[config.mk]
export PLATFORM = ihp-sg13g2
export DESIGN_NAME = mf_frame_ctrl
export DESIGN_NICKNAME = d
export VERILOG_FILES = /design/src/rtl/mf_ctrl_pkg.sv /design/src/rtl/mf_frame_ctrl.sv
export SDC_FILE = /design/constraint.sdc
export NUM_CORES = 1
export LEC_CHECK = 0
export ABC_AREA = 0
export BUFFER_PORTS_ARGS = -buffer_cell sg13g2_buf_2
export CAP_MARGIN = 30
export CORE_MARGIN = 22
export CORE_UTILIZATION = 52
export CTS_CLUSTER_DIAMETER = 40
export CTS_CLUSTER_SIZE = 5
export DETAILED_ROUTE_END_ITERATION = 12
export GPL_TIMING_DRIVEN = 0
export PLACE_DENSITY = 0.77
export SYNTH_ARGS = -nofsm -noshare
export SYNTH_HDL_FRONTEND = slang
export SYNTH_SLANG_ARGS = --single-unit
[constraint.sdc]
create_clock -name clk_i -period 1.99 [get_ports clk_i]
set_clock_uncertainty 0.15 [all_clocks]
set_input_delay 0.4975 -clock clk_i [delete_from_list [all_inputs] [get_ports clk_i]]
set_output_delay 0.4975 -clock clk_i [all_outputs]
set_load 0.02 [all_outputs]
[src/rtl/mf_ctrl_pkg.sv]
// ---------------------------------------------------------------------------
// mf_ctrl_pkg
// Shared definitions for the median-filter frame controller.
//   state_t        : frame-tracking FSM states
//   ERR_*          : bit positions inside the sticky error vector err_o
// ---------------------------------------------------------------------------
package mf_ctrl_pkg;

  typedef enum logic {
    WAIT_SOF = 1'b0,
    ACTIVE   = 1'b1
  } state_t;

  localparam int ERR_W           = 4;
  localparam int ERR_SHORT_LINE  = 0;
  localparam int ERR_LONG_LINE   = 1;
  localparam int ERR_SHORT_FRAME = 2;
  localparam int ERR_LONG_FRAME  = 3;

endpackage

[src/rtl/mf_frame_ctrl.sv]
// ---------------------------------------------------------------------------
// mf_frame_ctrl
// Watches the filter input stream and latches the CSR filter enable only at
// start of frame, so the filter never switches mode mid-frame. Also counts
// completed frames and (optionally) flags malformed geometry.
//
// Parameters
//   FRAME_RES_X     active pixels per line (>=2)
//   FRAME_RES_Y     active lines per frame (>=2)
//   FRAME_CNT_WIDTH width of the completed-frame counter
//
// Ports
//   clk_i         clock
//   rst_i         asynchronous active-high reset
//   cfg_en_i      requested filter enable (level)
//   mon_t*_i      tap of the filter input AXI-Stream handshake/sideband
//   err_clr_i     single-cycle clear of sticky errors
//   mf_en_o       frame-aligned filter enable
//   busy_o        high while a frame is in progress
//   frame_cnt_o   completed-frame count (wraps)
//   err_o         sticky errors {long_frame, short_frame, long_line, short_line}
//
// Build option
//   MF_FRAME_CTRL_ERR_EN : when defined, geometry checking drives err_o;
//                          otherwise err_o is tied to zero.
// ---------------------------------------------------------------------------
module mf_frame_ctrl
  import mf_ctrl_pkg::*;
#(
  parameter int FRAME_RES_X     = 1920,
  parameter int FRAME_RES_Y     = 1080,
  parameter int FRAME_CNT_WIDTH = 16
) (
  input  logic                       clk_i,
  input  logic                       rst_i,
  input  logic                       cfg_en_i,
  input  logic                       mon_tvalid_i,
  input  logic                       mon_tready_i,
  input  logic                       mon_tuser_i,
  input  logic                       mon_tlast_i,
  input  logic                       err_clr_i,
  output logic                       mf_en_o,
  output logic                       busy_o,
  output logic [FRAME_CNT_WIDTH-1:0] frame_cnt_o,
  output logic [ERR_W-1:0]           err_o
);

  localparam int XW = $clog2(FRAME_RES_X + 1);
  localparam int YW = $clog2(FRAME_RES_Y + 1);

  localparam logic [XW-1:0] RES_X   = XW'(FRAME_RES_X);
  localparam logic [XW:0]   RES_X_W = (XW+1)'(FRAME_RES_X);
  localparam logic [YW-1:0] RES_Y   = YW'(FRAME_RES_Y);
  localparam logic [YW:0]   RES_Y_W = (YW+1)'(FRAME_RES_Y);

  state_t                     state_q, state_d;
  logic [XW-1:0]              x_q, x_d;
  logic [YW-1:0]              y_q, y_d;
  logic                       mf_en_q, mf_en_d;
  logic                       busy_q;
  logic [FRAME_CNT_WIDTH-1:0] cnt_q, cnt_d;
  logic [XW:0]                x_inc;
  logic [YW:0]                y_inc;
  logic                       beat;

  assign beat  = mon_tvalid_i & mon_tready_i;
  assign x_inc = {1'b0, x_q} + (XW+1)'(1);
  assign y_inc = {1'b0, y_q} + (YW+1)'(1);

`ifdef MF_FRAME_CTRL_ERR_EN
  logic [ERR_W-1:0] err_set;
  logic [ERR_W-1:0] err_q;
`endif

  always_comb begin
    state_d = state_q;
    x_d     = x_q;
    y_d     = y_q;
    mf_en_d = mf_en_q;
    cnt_d   = cnt_q;
`ifdef MF_FRAME_CTRL_ERR_EN
    err_set = '0;
`endif
    if (beat) begin
      if (mon_tuser_i) begin
        // Any SOF restarts the frame; one seen while ACTIVE truncates the
        // previous frame, which is then not counted.
`ifdef MF_FRAME_CTRL_ERR_EN
        if (state_q == ACTIVE) err_set[ERR_SHORT_FRAME] = 1'b1;
`endif
        mf_en_d = cfg_en_i;
        state_d = ACTIVE;
        if (mon_tlast_i) begin
          // SOF and EOL together: a 1-pixel line, always short since X>=2,
          // and never the last line since Y>=2.
`ifdef MF_FRAME_CTRL_ERR_EN
          err_set[ERR_SHORT_LINE] = 1'b1;
`endif
          x_d = '0;
          y_d = YW'(1);
        end else begin
          x_d = XW'(1);
          y_d = '0;
        end
      end else if (state_q == ACTIVE) begin
        if (!mon_tlast_i) begin
          if (x_q == RES_X) begin
`ifdef MF_FRAME_CTRL_ERR_EN
            err_set[ERR_LONG_LINE] = 1'b1;
`endif
          end else begin
            x_d = x_inc[XW-1:0];
          end
        end else begin
`ifdef MF_FRAME_CTRL_ERR_EN
          if (x_inc < RES_X_W) err_set[ERR_SHORT_LINE] = 1'b1;
          if (x_inc > RES_X_W) err_set[ERR_LONG_LINE]  = 1'b1;
          if (y_q >= RES_Y)    err_set[ERR_LONG_FRAME] = 1'b1;
`endif
          x_d = '0;
          if (y_inc == RES_Y_W) begin
            cnt_d   = cnt_q + FRAME_CNT_WIDTH'(1);
            state_d = WAIT_SOF;
            y_d     = y_inc[YW-1:0];
          end else if (y_q != RES_Y) begin
            // Saturate so the defensive long_frame path cannot wrap y.
            y_d = y_inc[YW-1:0];
          end
        end
      end
    end
  end

  always_ff @(posedge clk_i or posedge rst_i) begin
    if (rst_i) begin
      state_q <= WAIT_SOF;
      x_q     <= '0;
      y_q     <= '0;
      mf_en_q <= 1'b0;
      busy_q  <= 1'b0;
      cnt_q   <= '0;
    end else begin
      state_q <= state_d;
      x_q     <= x_d;
      y_q     <= y_d;
      mf_en_q <= mf_en_d;
      busy_q  <= (state_d == ACTIVE);
      cnt_q   <= cnt_d;
    end
  end

`ifdef MF_FRAME_CTRL_ERR_EN
  // New events win over a coincident clear.
  always_ff @(posedge clk_i or posedge rst_i) begin
    if (rst_i) begin
      err_q <= '0;
    end else begin
      err_q <= (err_clr_i ? '0 : err_q) | err_set;
    end
  end

  assign err_o = err_q;
`else
  logic unused_err_clr;
  assign unused_err_clr = err_clr_i;
  assign err_o          = '0;
`endif

  assign mf_en_o     = mf_en_q;
  assign busy_o      = busy_q;
  assign frame_cnt_o = cnt_q;

endmodule

* After elaboration in Yosys (flattened, before gate mapping)
Cells that the tools add are included.
Storage, ports and cells: flip-flop bits (word level) 29, latch bits 0, RAM bits 0, memory bits (read-only) 0, output and inout bits 22, memories 0
Operators by class: add/sub/neg operators 2, multipliers 0, divide/modulo/power cells 0, $lt $le $gt $ge 0, equal/unequal tests 2, shift operators 0, muxes and demuxes 10, bitwise logic cells 2, reduce and logical (&&, ||, !) cells 6
Operators with widths (count):
- $mux 11 | 5
- $add 16x1->16 const B | 1
- $add 11x1->12 const B | 1
- $eq 12x11->1 const B | 1
- $ne 11x11->1 const B | 1
- $mux 1 | 5
- $reduce_and 5->1 | 1
- $reduce_and 4->1 | 1
- $reduce_bool 2->1 | 2
- $reduce_bool 3->1 | 1
- $reduce_and 2->1 | 1
- $and 1x1->1 | 1
- $not 1->1 | 1

* Longest topological paths before layout
Gate-level depths: netlist of run 1.
word-level depth 6, depth in mapped cells 7, mapped depth without buffers 5

* Worst setup path before layout of run 1
OpenSTA, ideal clock, no wires.
kind input port to flip-flop, from input mon_tready_i, to register cnt_q[10] (netlist: frame_cnt_o[10]), arrival 1.376 ns, data required time 1.715 ns, setup slack 0.339 ns, cell stages on the path 6, buffers on the path 1, cell sequence and2_1 buf_4 and4_1 nand4_1 nor3_1 xor2_1
On the way: cells in the longest elaborated chain, start to end 2
RTL lines:
- start, declared | RTL line mf_frame_ctrl.sv:38 | input logic mon_tready_i,
- $and 1x1->1 | RTL line mf_frame_ctrl.sv:66 | assign beat = mon_tvalid_i & mon_tready_i;
- $reduce_and 5->1 (no line)
- end signal, assigned | RTL line mf_frame_ctrl.sv:148 | cnt_q <= cnt_d;
- end, declared | RTL line mf_frame_ctrl.sv:61 | logic [FRAME_CNT_WIDTH-1:0] cnt_q, cnt_d;
No other way between the ends. A chain may end at the register's enable or synchronous reset.

* Worst setup path in the final report of run 1
from register y_q[0], to register cnt_q[9] (netlist: frame_cnt_o[9])
On the way: cells in the longest elaborated chain, start to end 3
RTL lines:
- start, declared | RTL line mf_frame_ctrl.sv:58 | logic [YW-1:0] y_q, y_d;
- start signal, assigned | RTL line mf_frame_ctrl.sv:145 | y_q <= y_d;
- $add 11x1->12 | RTL line mf_frame_ctrl.sv:68 | assign y_inc = {1'b0, y_q} + (YW+1)'(1);
- $eq 12x11->1 | RTL line mf_frame_ctrl.sv:121 | if (y_inc == RES_Y_W) begin
- $reduce_and 5->1 (no line)
No other way between the ends.

==> results of run 1 <==
-- per-stage QoR --
stage                     cell area [sq um]  power (mW)  worst slack [ns]  std cells
after global placement                 2950       0.883             0.168        186
final                                  3160        1.19             0.274        206
after detailed placement               3010       0.891             0.130        194
after global routing                   3160        1.24             0.176        206
after floorplan                        2730       0.866             0.339        162
after CTS                              3160        1.20             0.303        206
-- how the worst min path moves through the flow --
stage	start	end	slack, ns	cells past startpoint
CTS	frame_cnt_o[15]$_DFFE_PP0P_	frame_cnt_o[15]$_DFFE_PP0P_	0.14	1
detailed placement	frame_cnt_o[15]$_DFFE_PP0P_	frame_cnt_o[15]$_DFFE_PP0P_	0.12	1
global placement	frame_cnt_o[15]$_DFFE_PP0P_	frame_cnt_o[15]$_DFFE_PP0P_	0.12	1
global route	frame_cnt_o[15]$_DFFE_PP0P_	frame_cnt_o[15]$_DFFE_PP0P_	0.14	1
finish	frame_cnt_o[15]$_DFFE_PP0P_	frame_cnt_o[15]$_DFFE_PP0P_	0.13	1
floorplan	y_q[9]$_DFFE_PP0P_	y_q[9]$_DFFE_PP0P_	0.13	1
-- final cells by class --
class,count,area (sq um),area share
clock buffers,9,131,0.0414
flip-flops and latches,29,1420,0.450
tie cells,4,29.0,0.00920
clock inverters,3,16.3,0.00517
repair buffers,32,276,0.0874
inverters,10,54.4,0.0172
multi-input cells,111,1160,0.368
plain buffers,8,67.1,0.0213
-- Yosys cell counts (all sizes together) --
cell type	instances
nand2b	2
a21o	3
xnor2	9
and2	4
nand2	11
nand3b	3
and4	3
nor3	9
a21oi	8
xor2	7
or3	1
nand4	5
dfrbpq	29
buf	8
nand3	10
and3	5
tielo	1
or2	1
a22oi	1
mux2	2
nor2	10
o21ai	15
inv	10
nor4	2
-- worst register-to-register path: cells and delay by family (launching register included) --
| kind | cells | stage delay (ns) |
|---|---|---|
| flip-flops | 1 | 0.17 |
| AND/OR/NAND/NOR | 4 | 0.92 |
| buffers and inverters | 2 | 0.22 |
| XOR/XNOR | 1 | 0.13 |
-- per-layer routing --
layer | GRT usage | up-vias
Metal1 | - | 660
Metal2 | 0.135 | 591
Metal3 | 0.0827 | 15
Metal4 | 0 | 0
Metal5 | 0 | -
-- where the power goes --
part           internal [mW]  total, mW  switching [mW]
registers              0.801      0.810         0.00927
logic                 0.0287     0.0733          0.0446
clock network          0.169      0.308           0.139
total                  0.999       1.19           0.193
-- sequential cells by signal (all words and copies together), names as in the netlist --
register / flops
frame_cnt_o: 16
mf_en_o: 1
y_q: 11
busy_o: 1
-- cell families (layout without fill, tap and decap cells) --
group                  Yosys count  after routing  synth area share
flip-flops                      29             29             0.524
AO/OA/AOI/OAI                   27             27            0.0950
other                            1              4           0.00268
multiplexers                     2              2            0.0134
buffers and inverters           18             62            0.0448
XOR/XNOR                        16             16            0.0856
AND/OR/NAND/NOR                 66             66             0.235
==> results.md, run 1 <==
- Hold repair after CTS inserted 0 buffers.
- The number of search-and-repair iterations in the first detailed-routing pass is 4.
- At the pin with the least slew margin, the transition time is just over 0.4 ns.
- The element type at the critical path end is a flip-flop.
- Counting along the longest clock path gives a buffer depth of 2.
- Leaving out fill and tap cells, the most frequent cell in the layout is dfrbpq_1.
- The path type of the worst min-delay path is flip-flop to flip-flop.
- Subtracting the final worst setup slack from the clock period gives 1.72 ns.
- The final-layout fill cell count is 237.
- After detailed routing, the number of vias per cell comes to 6.15.
- The reported leakage power is 127 nW.
- In this run, CTS created clock tree buffers numbering 9.
- The core utilization of the finished layout is 0.644.
- From bottom edge to top edge, the die measures about 120 microns.
- Setup violations remaining at the end of the flow were counted as 0.
- The register area share after synthesis is 0.524.
- STA classifies the critical path startpoint as a flip-flop.
- The count of mapped cells out of synthesis is roughly 160.
- After clock tree synthesis, the clock-pin slew on the worst setup and hold paths is around 0.04 ns.
- The full die area is about 14000 sq um.
- In the final timing run, aggregate negative setup slack is 0 ns.
- The critical path goes through buf_2 -> buf_1 -> and3_1 -> and3_1 -> nand4_1 -> nor3_1 -> xor2_1.
- The max-fanout violation count is 0.
- The setup path with the least slack is of type flip-flop to flip-flop.
- The share of the clock period used by the worst path after layout is 0.862.
- The maximum net fanout on the critical path is 8.
- Setup slack on the worst reg-to-reg path comes out at 0.27 ns.
- Dividing total power by cell area gives a power density of ~380 nW/um^2.
- The HPWL after detailed placement is 3.68 mm.
- Setup repair after global routing left no endpoint under its margin.
- In this run the count of I/O pins placed on the die edge is 30.
- The total congestion overflow after global routing is 0.
- The cell type group with the largest total delay on the critical path is simple AND/OR/NAND/NOR gates.
- Yosys attributes the largest share of cell area to dfrbpq_1 52%, o21ai_1 5.0%, xnor2_1 4.8%.
- The total of max-cap violations is 0.
- Buffers added to address setup during post-CTS repair amount to 0.
- Derived from the worst setup path, the maximum achievable clock frequency is between 500 and 600 MHz.
- The start point of the critical path is y_q[0]$_DFFE_PP0P_.
- The number of hold violations in the final report was 0.
- The routed length on Metal4 is between 100 and 150 microns.
- The global placer's final weighted congestion is around 0.53.
- In this run the critical register-to-register path is captured at frame_cnt_o[9]$_DFFE_PP0P_.
- Relative to the synthesized area, the layout overhead comes to 16.4%.
- The count of input and output buffers is 24.
- The overall die width is between 100 and 150 microns.
- Summed over all nets, wire length on Metal3 after detailed routing comes to 2.14 mm.
- Entering global routing, the biggest net connects 9 pins.
- The starting utilization of the core area is 0.554.
- The final worst hold slack is 0.128 ns.
- In this run the standard cell core region covers 4900 sq um.
- The number of antenna violations at the first check in global routing is 0.
- Of all cell types, the one taking the most synthesized area is dfrbpq_1.
- Dividing the detail-routed wire length by the instance count gives ~24 microns.
- Counting every sink on the clock net gives 29.
- In the final design database the tool counted roughly 210 nets.
- The well-tap cell count is 0.
- The delay of the slowest cell on the worst path is between 0.3 and 0.4 ns.
- The DRC violation count after routing is 0.
- The number of cells on the worst reg-to-reg path is 7.
- In this run the top signal layer used is Metal4.
- In this run the critical register-to-register path is launched from y_q[0]$_DFFE_PP0P_.
- Summing over every cut layer, the via total after detailed routing is about 1300.
- After the first detailed-routing iteration, the DRC count stood at 89.
- The share of synthesized area in the top cell type comes to 0.524.
- The number of global-route vias before repair came to between 1000 and 1500.
- The synthesized flop and latch total is 29.
- The total wirelength of the detailed-routed design is 4.85 mm.
- The source-to-sink clock delay at the later pin of the worst-skew pair is 0.21 ns.
- In this run the remaining antenna-violating nets after routing total 0.
- The distinct cell type count after synthesis is 28.
- TritonCTS built the clock tree.
- Among the stages of the critical path, the cell type that occurs most often is and3_1.
- The destination of the critical timing path is frame_cnt_o[9]$_DFFE_PP0P_.
- The site row count is 18.
- The logic depth of the worst path, buffers included is 7.
- The number of antenna diodes in the final layout is 0.
- Each instance of the synthesized netlist takes up on average roughly 17 sq um.
- Measured against its own limit, the worst slew margin works out to 0.838.
- The total routing usage reported by global routing is 0.0529.
- The mapped cell area is 2710 sq um.
- The first global-routing pass estimated between 7 and 8 mm of wire.
- The critical path contains buffers and inverters numbering 2 combined.
- STA puts the critical path data arrival time at between 1.5 and 2 ns.
- The count of synthesis-stage warnings from yosys is 1.
- The number of gates resized after CTS was 0.
- The number of pins exceeding their max-slew limit in the final report came to 0.
- The count of H-tree levels built during CTS is 3.
- The flow ran to the end, and the final reports show no timing, DRC or antenna violations.
- In the final layout, the share of cells above drive strength 1 is 0.180.
- After detailed routing, the wire length on Metal2 is 2.60 mm.
- The worst ir drop on vdd is approximately 2.7 mV.
- For the worst setup path, the data required time is between 1.5 and 2 ns.
- The slowest stage of the critical path belongs to the cell nand4_1.
- In the layout the commonest cells are 29 x dfrbpq_1, 25 x buf_2, 15 x o21ai_1, 14 x buf_1, 13 x inv_1.
- The root buffer cell is buf_4.
Note: power is estimated with default switching activity, not from simulation.
==> inputs of run 2 (changes only) <==
- CORE_MARGIN: 22 -> 30
==> run 2 against run 1 <==
  * Maximum frequency up 3.1%
  * Clock power up 3%
  * Sequential cell count unchanged
  * Non-clock buffer count down 1
  * Global-route usage down 0.93 points
  * Combinational power about the same
  * Sequential power about the same
  * Critical path depth unchanged
  * Worst setup slack better by 0.051 ns
  * Largest cell class unchanged
==> results.md, run 2 (synthesis results as in run 1) <==
- The site row count is 19 (+1).
- The wire length of the first global-routing pass was 8.40 mm (+5.9%).
- The path type of the worst min-delay path is flip-flop to flip-flop.
- The total of max-cap violations is 0 (unchanged).
- The final antenna-violating net count is 0 (unchanged).
- TritonCTS built the clock tree.
- The total congestion overflow after global routing is 0 (unchanged).
- The diode insertion count for antenna repair is 0 (unchanged).
- The number of buffers on the longest clock path came to 2 (unchanged).
- The final critical path time including I/O delays and setup is 1.66 ns (-0.0513 ns).
- The count of H-tree levels built during CTS is 3 (unchanged).
- The placeable core region is 5140 sq um (+4.9%).
- The number of search-and-repair iterations in the first detailed-routing pass is 4 (unchanged).
- The number of global-route vias before repair is 1244 (-4.1%).
- The switching power total was 200 uW (+3.7%).
- The critical path goes through buf_2 -> buf_1 -> and3_1 -> and3_1 -> nand4_1 -> nor3_1 -> xor2_1.
- The DRC violation count after routing came to 0 (unchanged).
- The kind of cell with the highest combined delay along the critical path is simple AND/OR/NAND/NOR gates.
- The HPWL after detailed placement came to 4.25 mm (+16%).
- The worst setup path is launched from a flip-flop.
- The area added between synthesis and finish is 16.1%.
- The global routing Metal4 resource utilization is 0.00209 (+0.00209).
- The Metal2 usage in global routing is 0.116 (-0.0196).
- The count of input and output buffers is 24 (unchanged).
- The total number of vias is 1243 (-1.8%).
- The violation count after the first detailed-route iteration is 108 (+21%).
- The post-cts resize count was 0 (unchanged).
- The number of buffers inserted by hold repair at cts came to 0 (unchanged).
- The delay of the slowest cell on the worst path came to 0.33 ns (-0.03 ns).
- The total wirelength of the detailed-routed design came to 5.37 mm (+11%).
- The routing usage on Metal3 came to 0.0630 (-0.0198).
- The number of pins exceeding their max-slew limit in the final report is 0 (unchanged).
- The combined buffer and inverter count along the critical path came to 2 (unchanged).
- STA classifies the critical path endpoint as a flip-flop.
- The total internal power is 999 uW (about the same).
- The maximum net fanout on the critical path came to 8 (unchanged).
- The most common cell after layout, fill and taps aside is dfrbpq_1.
- The share of the clock period used by the worst path after layout was 0.837 (-0.0258).
- The routed length on Metal4 is 141 microns (+28%).
- The largest net degree at the start of global routing came to 9 (unchanged).
- The Metal3 wire length is 2.09 mm (-2.4%).
- Leaving out fill and tap cells, the most frequent cells in the layout are 29 x dfrbpq_1, 25 x buf_2, 15 x o21ai_1, 13 x inv_1, 13 x buf_1.
- The flow ran to the end, and the final reports show no timing, DRC or antenna violations.
- The well-tap cell count is 0 (unchanged).
- The clock network power share is 0.263 (+0.004).
- The average via count per standard cell is 6.06 (-1.3%).
- The startpoint of the most critical register-to-register path is y_q[0]$_DFFE_PP0P_.
- The arrival time at the worst endpoint is 1.61 ns (-0.05 ns).
- The number of antenna violations at the first check in global routing is 0 (unchanged).
- The number of hold violations in the final report is 0 (unchanged).
- The critical path is of the flip-flop to flip-flop type.
- The reported leakage power is 138 nW (+8.6%).
- The overall die width is 132 microns (+14%).
- The share of cells above drive strength 1 is 0.180 (+0.000876).
- The clock buffer count from CTS is 9 (unchanged).
- The net switching share of the total power is 0.167 (+0.00496).
- The final setup TNS was 0 ns (unchanged).
- The sequential share of power is 0.675 (-0.005).
- The beginning of the worst hold path is frame_cnt_o[15]$_DFFE_PP0P_.
- The clock transition at the registers of the reported paths was 0.04 ns (about the same).
- The final setup violation count came to 0 (unchanged).
- The achievable clock frequency is 601 MHz (+3.1%).
- Setup repair after global routing left no endpoint under its margin.
- The Metal2 wire length is 3.13 mm (+21%).
- The full die area came to 17500 sq um (+29%).
- The number of flip-flops under the largest register name is 16 (unchanged).
- The combinational share of power is 0.061 (about the same).
- The number of nets at the end of the flow is 212 (-0.47%).
- The boundary pin count is 30 (unchanged).
- The routed wirelength normalized by instance count is 26.2 microns (+11%).
- The die boundary height came to 132 microns (+14%).
- The total number of clock tree sinks is 29 (unchanged).
- The normalized max-slew margin is 0.856 (+0.0184).
- The total routing usage reported by global routing is 0.0436 (-0.00927).
- The transition time at the pin with the least slew margin is 0.360 ns (-0.0460 ns).
- The global placer's final weighted congestion is 0.508 (-4.5%).
- The worst ir drop on vdd is 1.97 mV (-26%).
- The total power of the final layout is 1.20 mW (+0.56%).
- The total power per unit cell area is 381 nW/um^2 (+0.80%).
- The max-fanout violation count is 0 (unchanged).
- The starting utilization of the core area was 0.528 (-0.0256).
- On the critical path, the stage with the largest delay is an instance of nand4_1.
- The number of buffers added for setup after CTS is 0 (unchanged).
- The cell type with the highest occurrence count on the critical path is and3_1.
- The root buffer cell is buf_4.
- The final-layout fill cell count is 273 (+15%).
- Tracing the worst setup path back leads to its startpoint at y_q[0]$_DFFE_PP0P_.
- The layer flagged by global routing as most heavily used is Metal2.
- The source-to-sink clock delay at the later pin of the worst-skew pair is 0.22 ns (about the same).
- The required time at the worst-slack endpoint is 1.93 ns (about the same).
-- run 2: changes by cell type in the layout (fill, tap and decap cells not counted) --
cell and delta:
buf_1 -1
-- run 2: layer usage --
layer / vias up / share of wire
Metal1: 660 / -
Metal2: 564 / 0.58
Metal3: 19 / 0.39
Metal4: 0 / 0.026
Metal5: - / 0
-- run 2: stage by stage --
step | hold slack (ns) | setup slack, ns | util | instance area [sq um] | instances
6_report | 0.130 | 0.325 | 0.613 | 3150 | 205
3_3_place_gp | 0.118 | 0.153 | 0.575 | 2950 | 186
4_1_cts | 0.137 | 0.344 | 0.613 | 3150 | 205
3_5_place_dp | 0.122 | 0.119 | 0.585 | 3000 | 193
5_1_grt | 0.145 | 0.231 | 0.613 | 3150 | 205
2_1_floorplan | 0.133 | 0.339 | - | 2730 | 162
-- run 2: area by class of cell --
type	instances	area, sq um	area share
plain buffers	8	67.1	0.0213
clock buffers	9	131	0.0415
clock inverters	3	16.3	0.00518
inverters	10	54.4	0.0173
multi-input cells	111	1160	0.369
flip-flops and latches	29	1420	0.451
tie cells	4	29.0	0.00922
repair buffers	31	269	0.0853
-- run 2: power groups by stage --
stage / clock network [mW] / logic (mW) / registers, mW
4_1_cts: 0.320 / 0.0726 / 0.809
3_5_place_dp: 0 / 0.0724 / 0.818
2_1_floorplan: 0 / 0.0477 / 0.818
5_1_grt: 0.344 / 0.0813 / 0.811
3_3_place_gp: 0 / 0.0650 / 0.818
6_report: 0.316 / 0.0733 / 0.810
-- run 2: path summary, 6_finish.rpt --
| kind | to | slack [ns] | cells after the start |
|---|---|---|---|
| worst min-delay path | frame_cnt_o[15]$_DFFE_PP0P_ | 0.13 | 1 |
| worst min register to register | frame_cnt_o[15]$_DFFE_PP0P_ | 0.13 | 1 |
| worst max register to register | frame_cnt_o[10]$_DFFE_PP0P_ | 0.33 | 7 |
| min in group asynchronous | y_q[9]$_DFFE_PP0P_ | 0.36 | 2 |
| worst max-delay path | frame_cnt_o[10]$_DFFE_PP0P_ | 0.33 | 7 |
| max in group asynchronous | frame_cnt_o[11]$_DFFE_PP0P_ | 0.81 | 4 |
==> inputs of run 3 (changes only) <==
- ABC_AREA: 0 -> 1
- PLACE_DENSITY: 0.77 -> 0.76
- clock period: 1.99 -> 1.7 ns (I/O delays scaled with it)
==> run 3 against run 2 <==
  * Maximum frequency is 0.46% higher
  * Combinational power is 15% higher
  * Largest cell class is now multi-input gates
  * Critical path type unchanged
  * Worst setup slack lost 0.28 ns
  * Register-to-register slack worse by 0.28 ns
  * Largest power group unchanged
  * Critical endpoint is now frame_cnt_o[7]$_DFFE_PP0P_
  * Via count rose by 18%
  * Total power grew 18%
==> results.md, run 3 <==
- The flow ran to the end, and the final reports show no timing, DRC or antenna violations.
- The DRC violation count after routing came to 0 (unchanged).
- The count of synthesis-stage warnings from yosys was 1 (unchanged).
- The post-placement cell area is 3270 sq um (+9.0%).
- The HPWL after detailed placement came to 4.09 mm (-3.8%).
- The global placer's final weighted congestion is 0.524 (+3.2%).
- STA classifies the critical path startpoint as a flip-flop.
- The violation count after the first detailed-route iteration is 62 (-43%).
- The reported leakage power is 127 nW (-7.6%).
- The worst setup path is of the flip-flop to flip-flop kind.
- The slack of the worst reg-to-reg path is 0.04 ns (-0.28 ns).
- The source-to-sink clock delay at the later pin of the worst-skew pair is 0.21 ns (about the same).
- The distinct cell type count after synthesis was 24 (-14%).
- The startpoint identified for the worst register-to-register timing path is y_q[1]$_DFFE_PP0P_.
- The achievable clock frequency is 603 MHz (+0.46%).
- The worst-case reg-to-reg path depth is 16 (+9).
- The final setup violation count came to 0 (unchanged).
- The number of global-route vias before repair is 1428 (+15%).
- The number of hold violations in the final report was 0 (unchanged).
- The arrival time at the worst endpoint came to 1.60 ns (about the same).
- The top flip-flop cell by instance count after synthesis is dfrbpq_1.
- The area added between synthesis and finish is 25.4%.
- The number of pins exceeding their max-slew limit in the final report is 0 (unchanged).
- The number of search-and-repair iterations in the first detailed-routing pass is 4 (unchanged).
- The clock buffer count from CTS is 9 (unchanged).
- In this run the critical register-to-register path is captured at frame_cnt_o[7]$_DFFE_PP0P_.
- The overall die width is 136 microns (+2.7%).
- TritonCTS built the clock tree.
- The number of flip-flops under the largest register name is 16 (unchanged).
- The area share of the largest cell type after synthesis is 0.476 (-0.0475).
- The mean area per synthesized cell was 14.6 sq um (-15%).
- The setup slack after placement was -0.308 ns (-0.427 ns).
- The well-tap cell count is 0 (unchanged).
- The mapped cell area is 2980 sq um (+10%).
- For hold timing, the worst endpoint is y_q[4]$_DFFE_PP0P_.
- The total routing usage reported by global routing is 0.0414 (-0.00227).
- The synthesized flop and latch total is 29 (unchanged).
- The total of max-cap violations is 0 (unchanged).
- The total congestion overflow after global routing is 0 (unchanged).
- The cell type with the largest total area after synthesis is dfrbpq_1.
- The beginning of the worst hold path is y_q[4]$_DFFE_PP0P_.
- The max-fanout violation count is 0 (unchanged).
- The starting utilization of the core area is 0.551 (+0.0230).
- The count of mapped cells out of synthesis is 205 (+29%).
- The total wirelength of the detailed-routed design is 5.74 mm (+7.0%).
- In this run the worst hold path is classified as flip-flop to flip-flop.
- The normalized max-slew margin came to 0.903 (+0.0462).
- The number of nets at the end of the flow came to 277 (+31%).
- The worst ir drop on vdd came to 4.28 mV (+120%).
- The number of buffers on the longest clock path is 2 (unchanged).
- The wire length of the first global-routing pass came to 8.29 mm (-1.3%).
- The number of buffers inserted by hold repair at cts is 0 (unchanged).
- The commonest cells after synthesis are 59 x nand2_1, 29 x dfrbpq_1, 21 x inv_1.
- The average via count per standard cell is 5.43 (-10%).
- The final design instance area without fill was 3740 sq um (+19%).
- The total power per unit cell area is 377 nW/um^2 (-0.86%).
- Setup repair after global routing could not meet its margin everywhere.
- The number of antenna violations at the first check in global routing was 0 (unchanged).
- The worst path setup slack after routing is 0.0429 ns (-0.282 ns).
- The share of cells above drive strength 1 is 0.296 (+0.116).
- The required time at the worst-slack endpoint was 1.64 ns (-0.29 ns).
- The transition time at the pin with the least slew margin is 0.244 ns (-0.116 ns).
- The number of instances on the worst hold path is 2 (+1).
- The die boundary height is 136 microns (+2.7%).
- The maximum net fanout on the critical path is 8 (unchanged).
- The site row count came to 19 (unchanged).
- The register area share after synthesis is 0.476 (-0.0475).
- The element type at the critical path end is a flip-flop.
- The boundary pin count was 30 (unchanged).
- The count of input and output buffers is 24 (unchanged).
- The total number of clock tree sinks is 29 (unchanged).
- CTS placed an instance of buf_4 at the clock tree root.
- The routed wirelength normalized by instance count is 21.3 microns (-19%).
- The full die area is 18400 sq um (+5.4%).
- The final antenna-violating net count is 0 (unchanged).
- The top cell types in the final layout, fill and taps aside, are 46 x nand2_1, 28 x nand2_2, 28 x buf_2, 27 x dfrbpq_1.
- The share of the clock period used by the worst path after layout is 0.975 (+0.138).
- The most common cell after layout, fill and taps aside is nand2_1.
- The final-layout fill cell count is 260 (-4.8%).
- The count of H-tree levels built during CTS is 3 (unchanged).
- The placeable core region is 5410 sq um (+5.4%).
- Yosys attributes the largest share of cell area to dfrbpq_1 48%, nand2_1 14%, nand2_2 5.5%.
- The clock transition at the registers of the reported paths is 0.04 ns (about the same).
- The diode insertion count for antenna repair is 0 (unchanged).
- The largest net degree at the start of global routing is 9 (unchanged).
- The total number of vias was 1466 (+18%).
- The final critical path time including I/O delays and setup came to 1.66 ns (-0.00758 ns).
- The most used standard cell by instance count after synthesis is nand2_1.
run 3: cell count changes after synthesis, moves of 3 or more:
cell / delta
a21oi_1: -4
and3_1: -5
and4_1: -3
inv_1: +11
nand2_1: +49
nand2_2: +14
nand3b_1: -3
nor2b_1: +3
nor3_1: -4
o21ai_1: -5
run 3: timing repair:
action,in CTS,in global routing
resized for setup,7,26
setup buffers,6,14
setup endpoints to repair,12,18
pin swaps,4,21
run 3: critical path, cell delays in order (launching register included):
cell	delay (ns)
dfrbpq_2	0.20
nand2_2	0.06
inv_4	0.03
nand2_2	0.07
nor2_2	0.09
nand3_1	0.12
nor2_2	0.09
nand3_1	0.12
buf_1	0.10
nand2_2	0.04
nand2_2	0.06
nor2_2	0.07
nand2_2	0.07
buf_8	0.10
buf_16	0.08
nand2_2	0.03
nand2_1	0.05
run 3: per-layer routing:
layer / global-route usage / wire length [microns] / up-vias
Metal4: 0 / 159 / 0
Metal1: - / - / 792
Metal2: 0.0977 / 2980 / 642
Metal3: 0.0705 / 2600 / 32
Metal5: 0 / 0 / -
run 3: worst max-delay path by stage:
| stage | startpoint | endpoint | slack [ns] | depth (start not counted) |
|---|---|---|---|---|
| 2_1_floorplan | y_q[0]$_DFFE_PP0P_ | frame_cnt_o[10]$_DFFE_PP0P_ | 0.16 | 13 |
| 3_3_place_gp | y_q[0]$_DFFE_PP0P_ | frame_cnt_o[12]$_DFFE_PP0P_ | -0.05 | 13 |
| 3_5_place_dp | y_q[0]$_DFFE_PP0P_ | frame_cnt_o[12]$_DFFE_PP0P_ | -0.31 | 14 |
| 4_1_cts | y_q[1]$_DFFE_PP0P_ | frame_cnt_o[12]$_DFFE_PP0P_ | 0.007 | 14 |
| 5_1_grt | y_q[1]$_DFFE_PP0P_ | frame_cnt_o[7]$_DFFE_PP0P_ | -0.1 | 14 |
| 6_report | y_q[1]$_DFFE_PP0P_ | frame_cnt_o[7]$_DFFE_PP0P_ | 0.04 | 16 |
run 3: kinds of logic (layout without fill, tap and decap cells):
kind of cell              after synthesis  count (layout)  share of synthesized area
other                                   1               4                    0.00243
AOI/OAI and AO/OA                      15              15                     0.0468
and+or+nand+nor                       115             115                      0.326
muxes                                   2               2                     0.0122
buffers and inverters                  28              90                     0.0633
DFF                                    29              29                      0.476
xor gates and xnor gates               15              15                     0.0730
run 3: area by class of cell:
cell class | count | area (sq um) | area share
plain buffers | 6 | 76.2 | 0.0204
clock buffers | 9 | 131 | 0.0349
clock inverters | 3 | 16.3 | 0.00436
inverters | 22 | 127 | 0.0339
multi-input cells | 147 | 1430 | 0.383
flip-flops and latches | 29 | 1420 | 0.381
tie cells | 4 | 29.0 | 0.00776
repair buffers | 50 | 506 | 0.135
run 3: per-stage QoR:
stage          cells  power [mW]  setup TNS [ns]   util  hold slack, ns
2_1_floorplan    208        1.02               0      -           0.127
6_report         270        1.41               0  0.691           0.156
3_3_place_gp     232        1.04          -0.515  0.595           0.145
5_1_grt          270        1.46           -1.29  0.691           0.178
3_5_place_dp     239        1.04           -2.76  0.605           0.143
4_1_cts          257        1.41               0  0.645           0.156
run 3: report_power, final:
part / switching [mW] / internal (mW)
clock network: 0.161 / 0.198
logic: 0.0503 / 0.0343
registers: 0.0130 / 0.954
